### src/rtl/num_board_adjacent.sv
// num_board_adjacent: minesweeper number board, one saturating adjacent-mine count per cell.
// Each accepted increment request walks the eight neighbours of a centre cell, one
// read-modify-write per cycle, with a registered read port for display/reveal logic.
// Optional feature macro: NUM_BOARD_PENDING_EN adds a one-entry pending request register.
module num_board_adjacent #(
  parameter int unsigned COLS = 16,
  parameter int unsigned ROWS = 16,
  parameter int unsigned XW   = 4,
  parameter int unsigned YW   = 4,
  parameter int unsigned CW   = 4
) (
  input  logic          clk,
  input  logic          reset,
  input  logic          clear,
  input  logic          inc_req,
  input  logic [XW-1:0] inc_x,
  input  logic [YW-1:0] inc_y,
  output logic          inc_busy,
  output logic          inc_done,
  input  logic [XW-1:0] rd_x,
  input  logic [YW-1:0] rd_y,
  output logic [CW-1:0] rd_count
);

  localparam int unsigned NCELL = ROWS * COLS;
  localparam int unsigned AW    = (NCELL > 1) ? $clog2(NCELL) : 1;

  typedef enum logic [1:0] {StIdle, StWalk, StDone} state_e;

  state_e        state_q, state_d;
  logic [2:0]    idx_q, idx_d;
  logic [XW-1:0] cx_q, cx_d;
  logic [YW-1:0] cy_q, cy_d;
  logic          done_q, done_d;

  logic [CW-1:0] cnt [NCELL];

  int            dxi, dyi, nxi, nyi;
  logic          wr_en;
  logic [AW-1:0] wr_addr;
  logic          rd_ok;
  logic [AW-1:0] rd_addr;

`ifdef NUM_BOARD_PENDING_EN
  logic          pend_v_q, pend_v_d;
  logic [XW-1:0] pend_x_q, pend_x_d;
  logic [YW-1:0] pend_y_q, pend_y_d;

  assign inc_busy = pend_v_q;
`else
  assign inc_busy = (state_q != StIdle);
`endif

  assign inc_done = done_q;

  // Neighbour offset for the current walk index, in the fixed row-major order.
  always_comb begin
    dxi = 0;
    dyi = 0;
    unique case (idx_q)
      3'd0: begin dxi = -1; dyi = -1; end
      3'd1: begin dxi =  0; dyi = -1; end
      3'd2: begin dxi =  1; dyi = -1; end
      3'd3: begin dxi = -1; dyi =  0; end
      3'd4: begin dxi =  1; dyi =  0; end
      3'd5: begin dxi = -1; dyi =  1; end
      3'd6: begin dxi =  0; dyi =  1; end
      3'd7: begin dxi =  1; dyi =  1; end
    endcase
  end

  // Neighbour address and range check; off-board neighbours still burn their cycle.
  always_comb begin
    nxi     = int'(cx_q) + dxi;
    nyi     = int'(cy_q) + dyi;
    wr_en   = (state_q == StWalk) && !clear && (nxi >= 0) && (nxi < int'(COLS)) &&
              (nyi >= 0) && (nyi < int'(ROWS));
    wr_addr = AW'(nyi * int'(COLS) + nxi);
    rd_ok   = (int'(rd_x) < int'(COLS)) && (int'(rd_y) < int'(ROWS));
    rd_addr = AW'(int'(rd_y) * int'(COLS) + int'(rd_x));
  end

  // Walk state register.
  always_ff @(posedge clk or posedge reset) begin
    if (reset) begin
      state_q <= StIdle;
      idx_q   <= '0;
      cx_q    <= '0;
      cy_q    <= '0;
      done_q  <= 1'b0;
    end else begin
      state_q <= state_d;
      idx_q   <= idx_d;
      cx_q    <= cx_d;
      cy_q    <= cy_d;
      done_q  <= done_d;
    end
  end

`ifdef NUM_BOARD_PENDING_EN
  // Pending request register.
  always_ff @(posedge clk or posedge reset) begin
    if (reset) begin
      pend_v_q <= 1'b0;
      pend_x_q <= '0;
      pend_y_q <= '0;
    end else begin
      pend_v_q <= pend_v_d;
      pend_x_q <= pend_x_d;
      pend_y_q <= pend_y_d;
    end
  end
`endif

  // Next-state logic; clear overrides everything, including a same-cycle request.
  always_comb begin
    state_d = state_q;
    idx_d   = idx_q;
    cx_d    = cx_q;
    cy_d    = cy_q;
    done_d  = 1'b0;
`ifdef NUM_BOARD_PENDING_EN
    pend_v_d = pend_v_q;
    pend_x_d = pend_x_q;
    pend_y_d = pend_y_q;
`endif
    if (clear) begin
      state_d = StIdle;
      idx_d   = '0;
`ifdef NUM_BOARD_PENDING_EN
      pend_v_d = 1'b0;
`endif
    end else begin
      unique case (state_q)
        StIdle: begin
          if (inc_req) begin
            cx_d    = inc_x;
            cy_d    = inc_y;
            idx_d   = '0;
            state_d = StWalk;
          end
        end
        StWalk: begin
          idx_d = idx_q + 3'd1;
          if (idx_q == 3'd7) state_d = StDone;
`ifdef NUM_BOARD_PENDING_EN
          if (inc_req && !pend_v_q) begin
            pend_v_d = 1'b1;
            pend_x_d = inc_x;
            pend_y_d = inc_y;
          end
`endif
        end
        StDone: begin
          done_d  = 1'b1;
          state_d = StIdle;
`ifdef NUM_BOARD_PENDING_EN
          // Chain straight into the next walk so back-to-back requests skip IDLE.
          if (pend_v_q) begin
            cx_d     = pend_x_q;
            cy_d     = pend_y_q;
            idx_d    = '0;
            pend_v_d = 1'b0;
            state_d  = StWalk;
          end else if (inc_req) begin
            cx_d    = inc_x;
            cy_d    = inc_y;
            idx_d   = '0;
            state_d = StWalk;
          end
`endif
        end
        default: state_d = StIdle;
      endcase
    end
  end

  // Count storage: saturating increment of one neighbour per walk cycle.
  always_ff @(posedge clk or posedge reset) begin
    if (reset) begin
      for (int i = 0; i < int'(NCELL); i++) cnt[i] <= '0;
    end else if (clear) begin
      for (int i = 0; i < int'(NCELL); i++) cnt[i] <= '0;
    end else if (wr_en) begin
      if (cnt[wr_addr] != {CW{1'b1}}) cnt[wr_addr] <= cnt[wr_addr] + 1'b1;
    end
  end

  // Registered read port; same-cycle writes are seen on the following read.
  always_ff @(posedge clk or posedge reset) begin
    if (reset) begin
      rd_count <= '0;
    end else begin
      rd_count <= rd_ok ? cnt[rd_addr] : '0;
    end
  end

endmodule

### config.mk
export PLATFORM = ihp-sg13g2
export DESIGN_NAME = num_board_adjacent
export DESIGN_NICKNAME = d
export VERILOG_FILES = /design/src/rtl/num_board_adjacent.sv
export SDC_FILE = /design/constraint.sdc
export NUM_CORES = 2
export LEC_CHECK = 0
export BUFFER_PORTS_ARGS = -buffer_cell sg13g2_buf_2
export CORE_ASPECT_RATIO = 1.4
export CORE_MARGIN = 20
export CORE_UTILIZATION = 55
export CTS_BUF_LIST = sg13g2_buf_16
export DETAILED_ROUTE_END_ITERATION = 10
export HOLD_SLACK_MARGIN = 0.12
export PLACE_DENSITY = 0.75
export SLEW_MARGIN = 20
export SYNTH_ARGS = -nofsm -noshare
export SYNTH_HDL_FRONTEND = slang
export SYNTH_SLANG_ARGS = --single-unit
### constraint.sdc
create_clock -name clk -period 18.1 [get_ports clk]
set_clock_uncertainty 0.2 [all_clocks]
set_input_delay 1.81 -clock clk [delete_from_list [all_inputs] [get_ports clk]]
set_output_delay 1.81 -clock clk [all_outputs]
set_load 0.01 [all_outputs]
==> run_summary.xml <==
<?xml version="1.0" encoding="UTF-8"?>
<metrics>
  <group name="timing">
    <metric name="rsz0062_at_grt" unit="">false</metric>
    <metric name="final_min_period_over_clock_period" unit="%">39.82</metric>
    <metric name="timing.fmax" unit="MHz">138.8</metric>
    <metric name="setup_tns" unit="ps">0</metric>
    <metric name="max_slew_violations" unit="">0</metric>
    <metric name="final_hold_viol_count" unit="">0</metric>
    <metric name="pin_slew_with_the_least_headroom_to_its_limit" unit="ps">1056</metric>
    <metric name="max_fanout_violation_count" unit="">1</metric>
    <metric name="report.final.setup_viol" unit="">0</metric>
    <metric name="period_needed" unit="ps">7207</metric>
    <metric name="timing.slew.headroom" unit="%">57.87</metric>
  </group>
  <group name="clock_network">
    <metric name="cts.reportedPaths.clkPinSlew" unit="ps">30</metric>
    <metric name="cts_root_buf" unit="">sg13g2_buf_16</metric>
    <metric name="cts.hold.buffers_added" unit="">0</metric>
    <metric name="clock_tree.htree_level_count" unit="">5</metric>
    <metric name="clock_sink_count" unit="">1042</metric>
    <metric name="cts_inserted_buffers" unit="">180</metric>
    <metric name="cts_tree" unit="">done</metric>
    <metric name="cts_setup_buffers" unit="">0</metric>
    <metric name="cts_repair_resize_count" unit="">0</metric>
    <metric name="cts-root-to-sink-buffers" unit="">4</metric>
    <metric name="clk-insertion-delay-late" unit="ps">440</metric>
  </group>
  <group name="placed_design">
    <metric name="buffer_ports.inserted" unit="">25</metric>
    <metric name="hpwlAfterDp" unit="microns">313600</metric>
    <metric name="globalplace.congestion" unit="">0.6352</metric>
  </group>
  <group name="setup_path">
    <metric name="reg2reg_depth" unit="">27</metric>
    <metric name="rrSetupSlack" unit="ps">10890</metric>
    <metric name="worst_path_largest_cell_delay" unit="ps">730</metric>
    <metric name="rr_startpoint" unit="">idx_q[1]</metric>
    <metric name="worst_ep_arrival_time" unit="ps">7310</metric>
    <metric name="worst_setup_path_start_kind" unit="">flop</metric>
    <metric name="rr_endpoint" unit="">cnt[102]</metric>
    <metric name="crit_top_cell" unit="">sg13g2_buf_1</metric>
    <metric name="worstSetupPathType" unit="">flop to flop</metric>
    <metric name="critical_path_required" unit="ps">18200</metric>
    <metric name="setup.worst_path.end_class" unit="">flop</metric>
    <metric name="critical_path_peak_fanout" unit="">8</metric>
    <metric name="worst_path_max_delay_cell" unit="">sg13g2_nor3_1</metric>
  </group>
  <group name="min_path">
    <metric name="min_delay_worst_endpoint" unit="">cy_q[0]</metric>
    <metric name="holdCritPathClass" unit="">flop to flop</metric>
    <metric name="timing.hold.worst_path_depth" unit="">1</metric>
    <metric name="hp_start" unit="">cy_q[0]</metric>
  </group>
  <group name="floorplan">
    <metric name="io_pins" unit="">26</metric>
    <metric name="die_height" unit="microns">636.3</metric>
    <metric name="num_rows" unit="">157</metric>
    <metric name="die_w" unit="microns">466.0</metric>
    <metric name="overall_die_area" unit="sq um">296500</metric>
    <metric name="initial_core_util" unit="%">55.29</metric>
    <metric name="core" unit="sq um">252700</metric>
    <metric name="tapCellCount" unit="">0</metric>
  </group>
  <group name="layout">
    <metric name="final_nets" unit="">7918</metric>
    <metric name="syn_to_final_growth" unit="%">0.9963</metric>
    <metric name="proportion_of_layout_cells_with_a_drive_suffix_above_1" unit="%">3.241</metric>
  </group>
  <group name="synthesis">
    <metric name="synthFlopType" unit="">sg13g2_dfrbpq_1</metric>
    <metric name="netlist_instances" unit="">8034</metric>
    <metric name="synth_area_per_cell" unit="sq um">17.39</metric>
    <metric name="number_of_warnings_printed_during_yosys_synthesis" unit="">1</metric>
    <metric name="syn-num-nets" unit="">8054</metric>
    <metric name="post_synth_instance_area" unit="sq um">139700</metric>
    <metric name="ys_types" unit="">37</metric>
    <metric name="yosys_register_bits" unit="">1042</metric>
    <metric name="yosysSeqAreaShare" unit="%">36.54</metric>
  </group>
  <group name="global_routing">
    <metric name="largest_net_degree_at_the_start_of_global_routing" unit="">17</metric>
    <metric name="globalRoutemetal2Util" unit="%">39.45</metric>
    <metric name="metal3_usage" unit="%">23.40</metric>
    <metric name="via_count_of_the_first_global_routing_pass" unit="">63180</metric>
    <metric name="gr-usage-metal4" unit="%">6.174</metric>
    <metric name="antenna_found_initial" unit="">2</metric>
    <metric name="grtUsageTotal" unit="%">16.82</metric>
    <metric name="grt_overflow_total" unit="">0</metric>
    <metric name="grt_pass1_wl" unit="microns">560200</metric>
    <metric name="grt_most_used_layer" unit="">Metal2</metric>
  </group>
  <group name="outcome">
    <metric name="status" unit="">complete, but fails checks</metric>
    <metric name="violations" unit="">fanout limit</metric>
  </group>
  <group name="drt">
    <metric name="detail_route.iter0.violations" unit="">8883</metric>
    <metric name="detailedRoute.firstPassIterationCount" unit="">8</metric>
    <metric name="final_antenna_net_count" unit="">0</metric>
    <metric name="per_cell_routed_wire_length" unit="microns">50.73</metric>
    <metric name="route.vias.total" unit="">69200</metric>
    <metric name="vias_per_cell" unit="">8.759</metric>
    <metric name="routed_wl" unit="microns">400800</metric>
    <metric name="detail_route.drc_violations" unit="">0</metric>
  </group>
  <group name="pwr">
    <metric name="power_leakage" unit="nW">7873</metric>
    <metric name="power_per_cell_area" unit="nW/um^2">44.98</metric>
    <metric name="post-layout-total-power" unit="mW">6.346</metric>
    <metric name="max-vdd-ir-drop" unit="mV">1.108</metric>
  </group>
  <group name="flow_run">
    <metric name="max_capacitance_violation_total" unit="">0</metric>
  </group>
</metrics>
-- registers in the layout, summed over array words and instances, names as in the netlist --
name / count
state_q: 2
cx_q: 4
idx_q: 3
rd_count: 4
inc_done: 1
cy_q: 4
cnt: 1024
-- layout by cell type, fill, tap and decap left out --
master            count
sg13g2_o21ai_1      360
sg13g2_nand4_1      159
sg13g2_nor3_2         4
sg13g2_and3_1         6
sg13g2_nand3b_1      12
sg13g2_nor3_1        89
sg13g2_nor2b_2        1
sg13g2_a21oi_2       29
sg13g2_nand2_1      274
sg13g2_xor2_1         5
sg13g2_nor2_1       225
sg13g2_dfrbpq_1    1042
sg13g2_a22oi_1      598
sg13g2_or2_1          9
sg13g2_a21o_1       242
sg13g2_or3_1          6
sg13g2_inv_1        154
sg13g2_a221oi_1     158
sg13g2_buf_1       1227
sg13g2_a21oi_1      177
sg13g2_antennanp      1
sg13g2_and4_1        40
sg13g2_or4_1         33
sg13g2_mux4_1       329
sg13g2_nand3_1      164
sg13g2_buf_2         27
sg13g2_xnor2_1        9
sg13g2_and2_1        50
sg13g2_nand2b_1      56
sg13g2_nand2_2        5
sg13g2_buf_16       184
sg13g2_nor2_2         1
sg13g2_nor4_2         4
sg13g2_inv_2          1
sg13g2_mux2_1      1246
sg13g2_nor4_1        36
sg13g2_nor2b_1      938
-- area by class of cell --
class / instances / area, sq um
sequential: 1042 / 51050
multi-input combinational: 5265 / 71700
clock buffer: 184 / 8346
timing repair buffer: 1254 / 9150
inverter: 155 / 845.5
fill: 12910 / 111600
antenna: 1 / 5.443
-- cells in the mapped netlist, types with 177 or more instances --
library cell,n,share of area (%)
sg13g2_nor2_1,225,1.2
sg13g2_o21ai_1,360,2.3
sg13g2_dfrbpq_1,1042,37
sg13g2_nor2b_1,938,6.1
sg13g2_a22oi_1,598,4.6
sg13g2_mux2_1,1246,16
sg13g2_buf_2,413,2.7
sg13g2_buf_1,820,4.3
sg13g2_nand2_1,274,1.4
sg13g2_mux4_1,329,9.0
sg13g2_buf_4,196,2.0
sg13g2_a21oi_1,177,1.1
sg13g2_a21o_1,242,2.2
-- how the worst max path moves through the flow --
stage	slack [ps]	endpoint	cells after the start	start
finish	10890	cnt[102]	27	idx_q[1]
global route	10940	cnt[707]	27	idx_q[1]
CTS	11380	cnt[731]	27	idx_q[1]
detailed placement	11450	cnt[115]	27	idx_q[1]
global placement	11580	cnt[727]	27	idx_q[1]
floorplan	7140	cnt[0]	1	reset
-- cell families (layout without fill, tap and decap cells) --
family                 count (synthesis)  in the layout  share of synthesized area [%]
multiplexers                        1575           1575                          25.16
other                                  0              1                              0
AO/OA/AOI/OAI                       1564           1564                          12.28
XOR/XNOR                              14             14                         0.1455
buffers and inverters               1727           1593                          12.14
flip-flops                          1042           1042                          36.54
AND/OR/NAND/NOR                     2112           2112                          13.74
-- per-stage QoR --
| step | setup slack [ps] | hold WS, ps | util (%) | cells | area (sq um) |
|---|---|---|---|---|---|
| after detailed placement | 11450 | 151.3 | 52.54 | 7716 | 132700 |
| after CTS | 11380 | 159.6 | 55.84 | 7900 | 141100 |
| after floorplan | 7135 | 142.1 | - | 8034 | 139700 |
| after global routing | 10940 | 174.1 | 55.84 | 7901 | 141100 |
| after global placement | 11580 | 152.6 | 52.54 | 7716 | 132700 |
| final | 10890 | 161.7 | 55.84 | 7901 | 141100 |
-- per-layer routing --
| metal | vias to the layer above | routed length, microns |
|---|---|---|
| Metal1 | 29310 | - |
| Metal4 | 512 | 73830 |
| Metal3 | 6631 | 155700 |
| Metal5 | - | 4763 |
| Metal2 | 32750 | 166500 |
-- worst max-delay path, delay by kind of cell, from the launching register on --
family | cells | cell delay, ps
buf+inv | 16 | 3740
simple gates | 4 | 1230
compound gates | 5 | 1040
xor+xnor | 1 | 450
flops | 1 | 250
mux | 1 | 150
-- report_power, final --
part           internal (mW)  switching [mW]  total (mW)
sequential              3.13          0.0101        3.14
clock                   1.48           0.758        2.24
combinational          0.248           0.709       0.958
total                   4.86            1.48        6.35
Power figures use the tool's default switching activity.
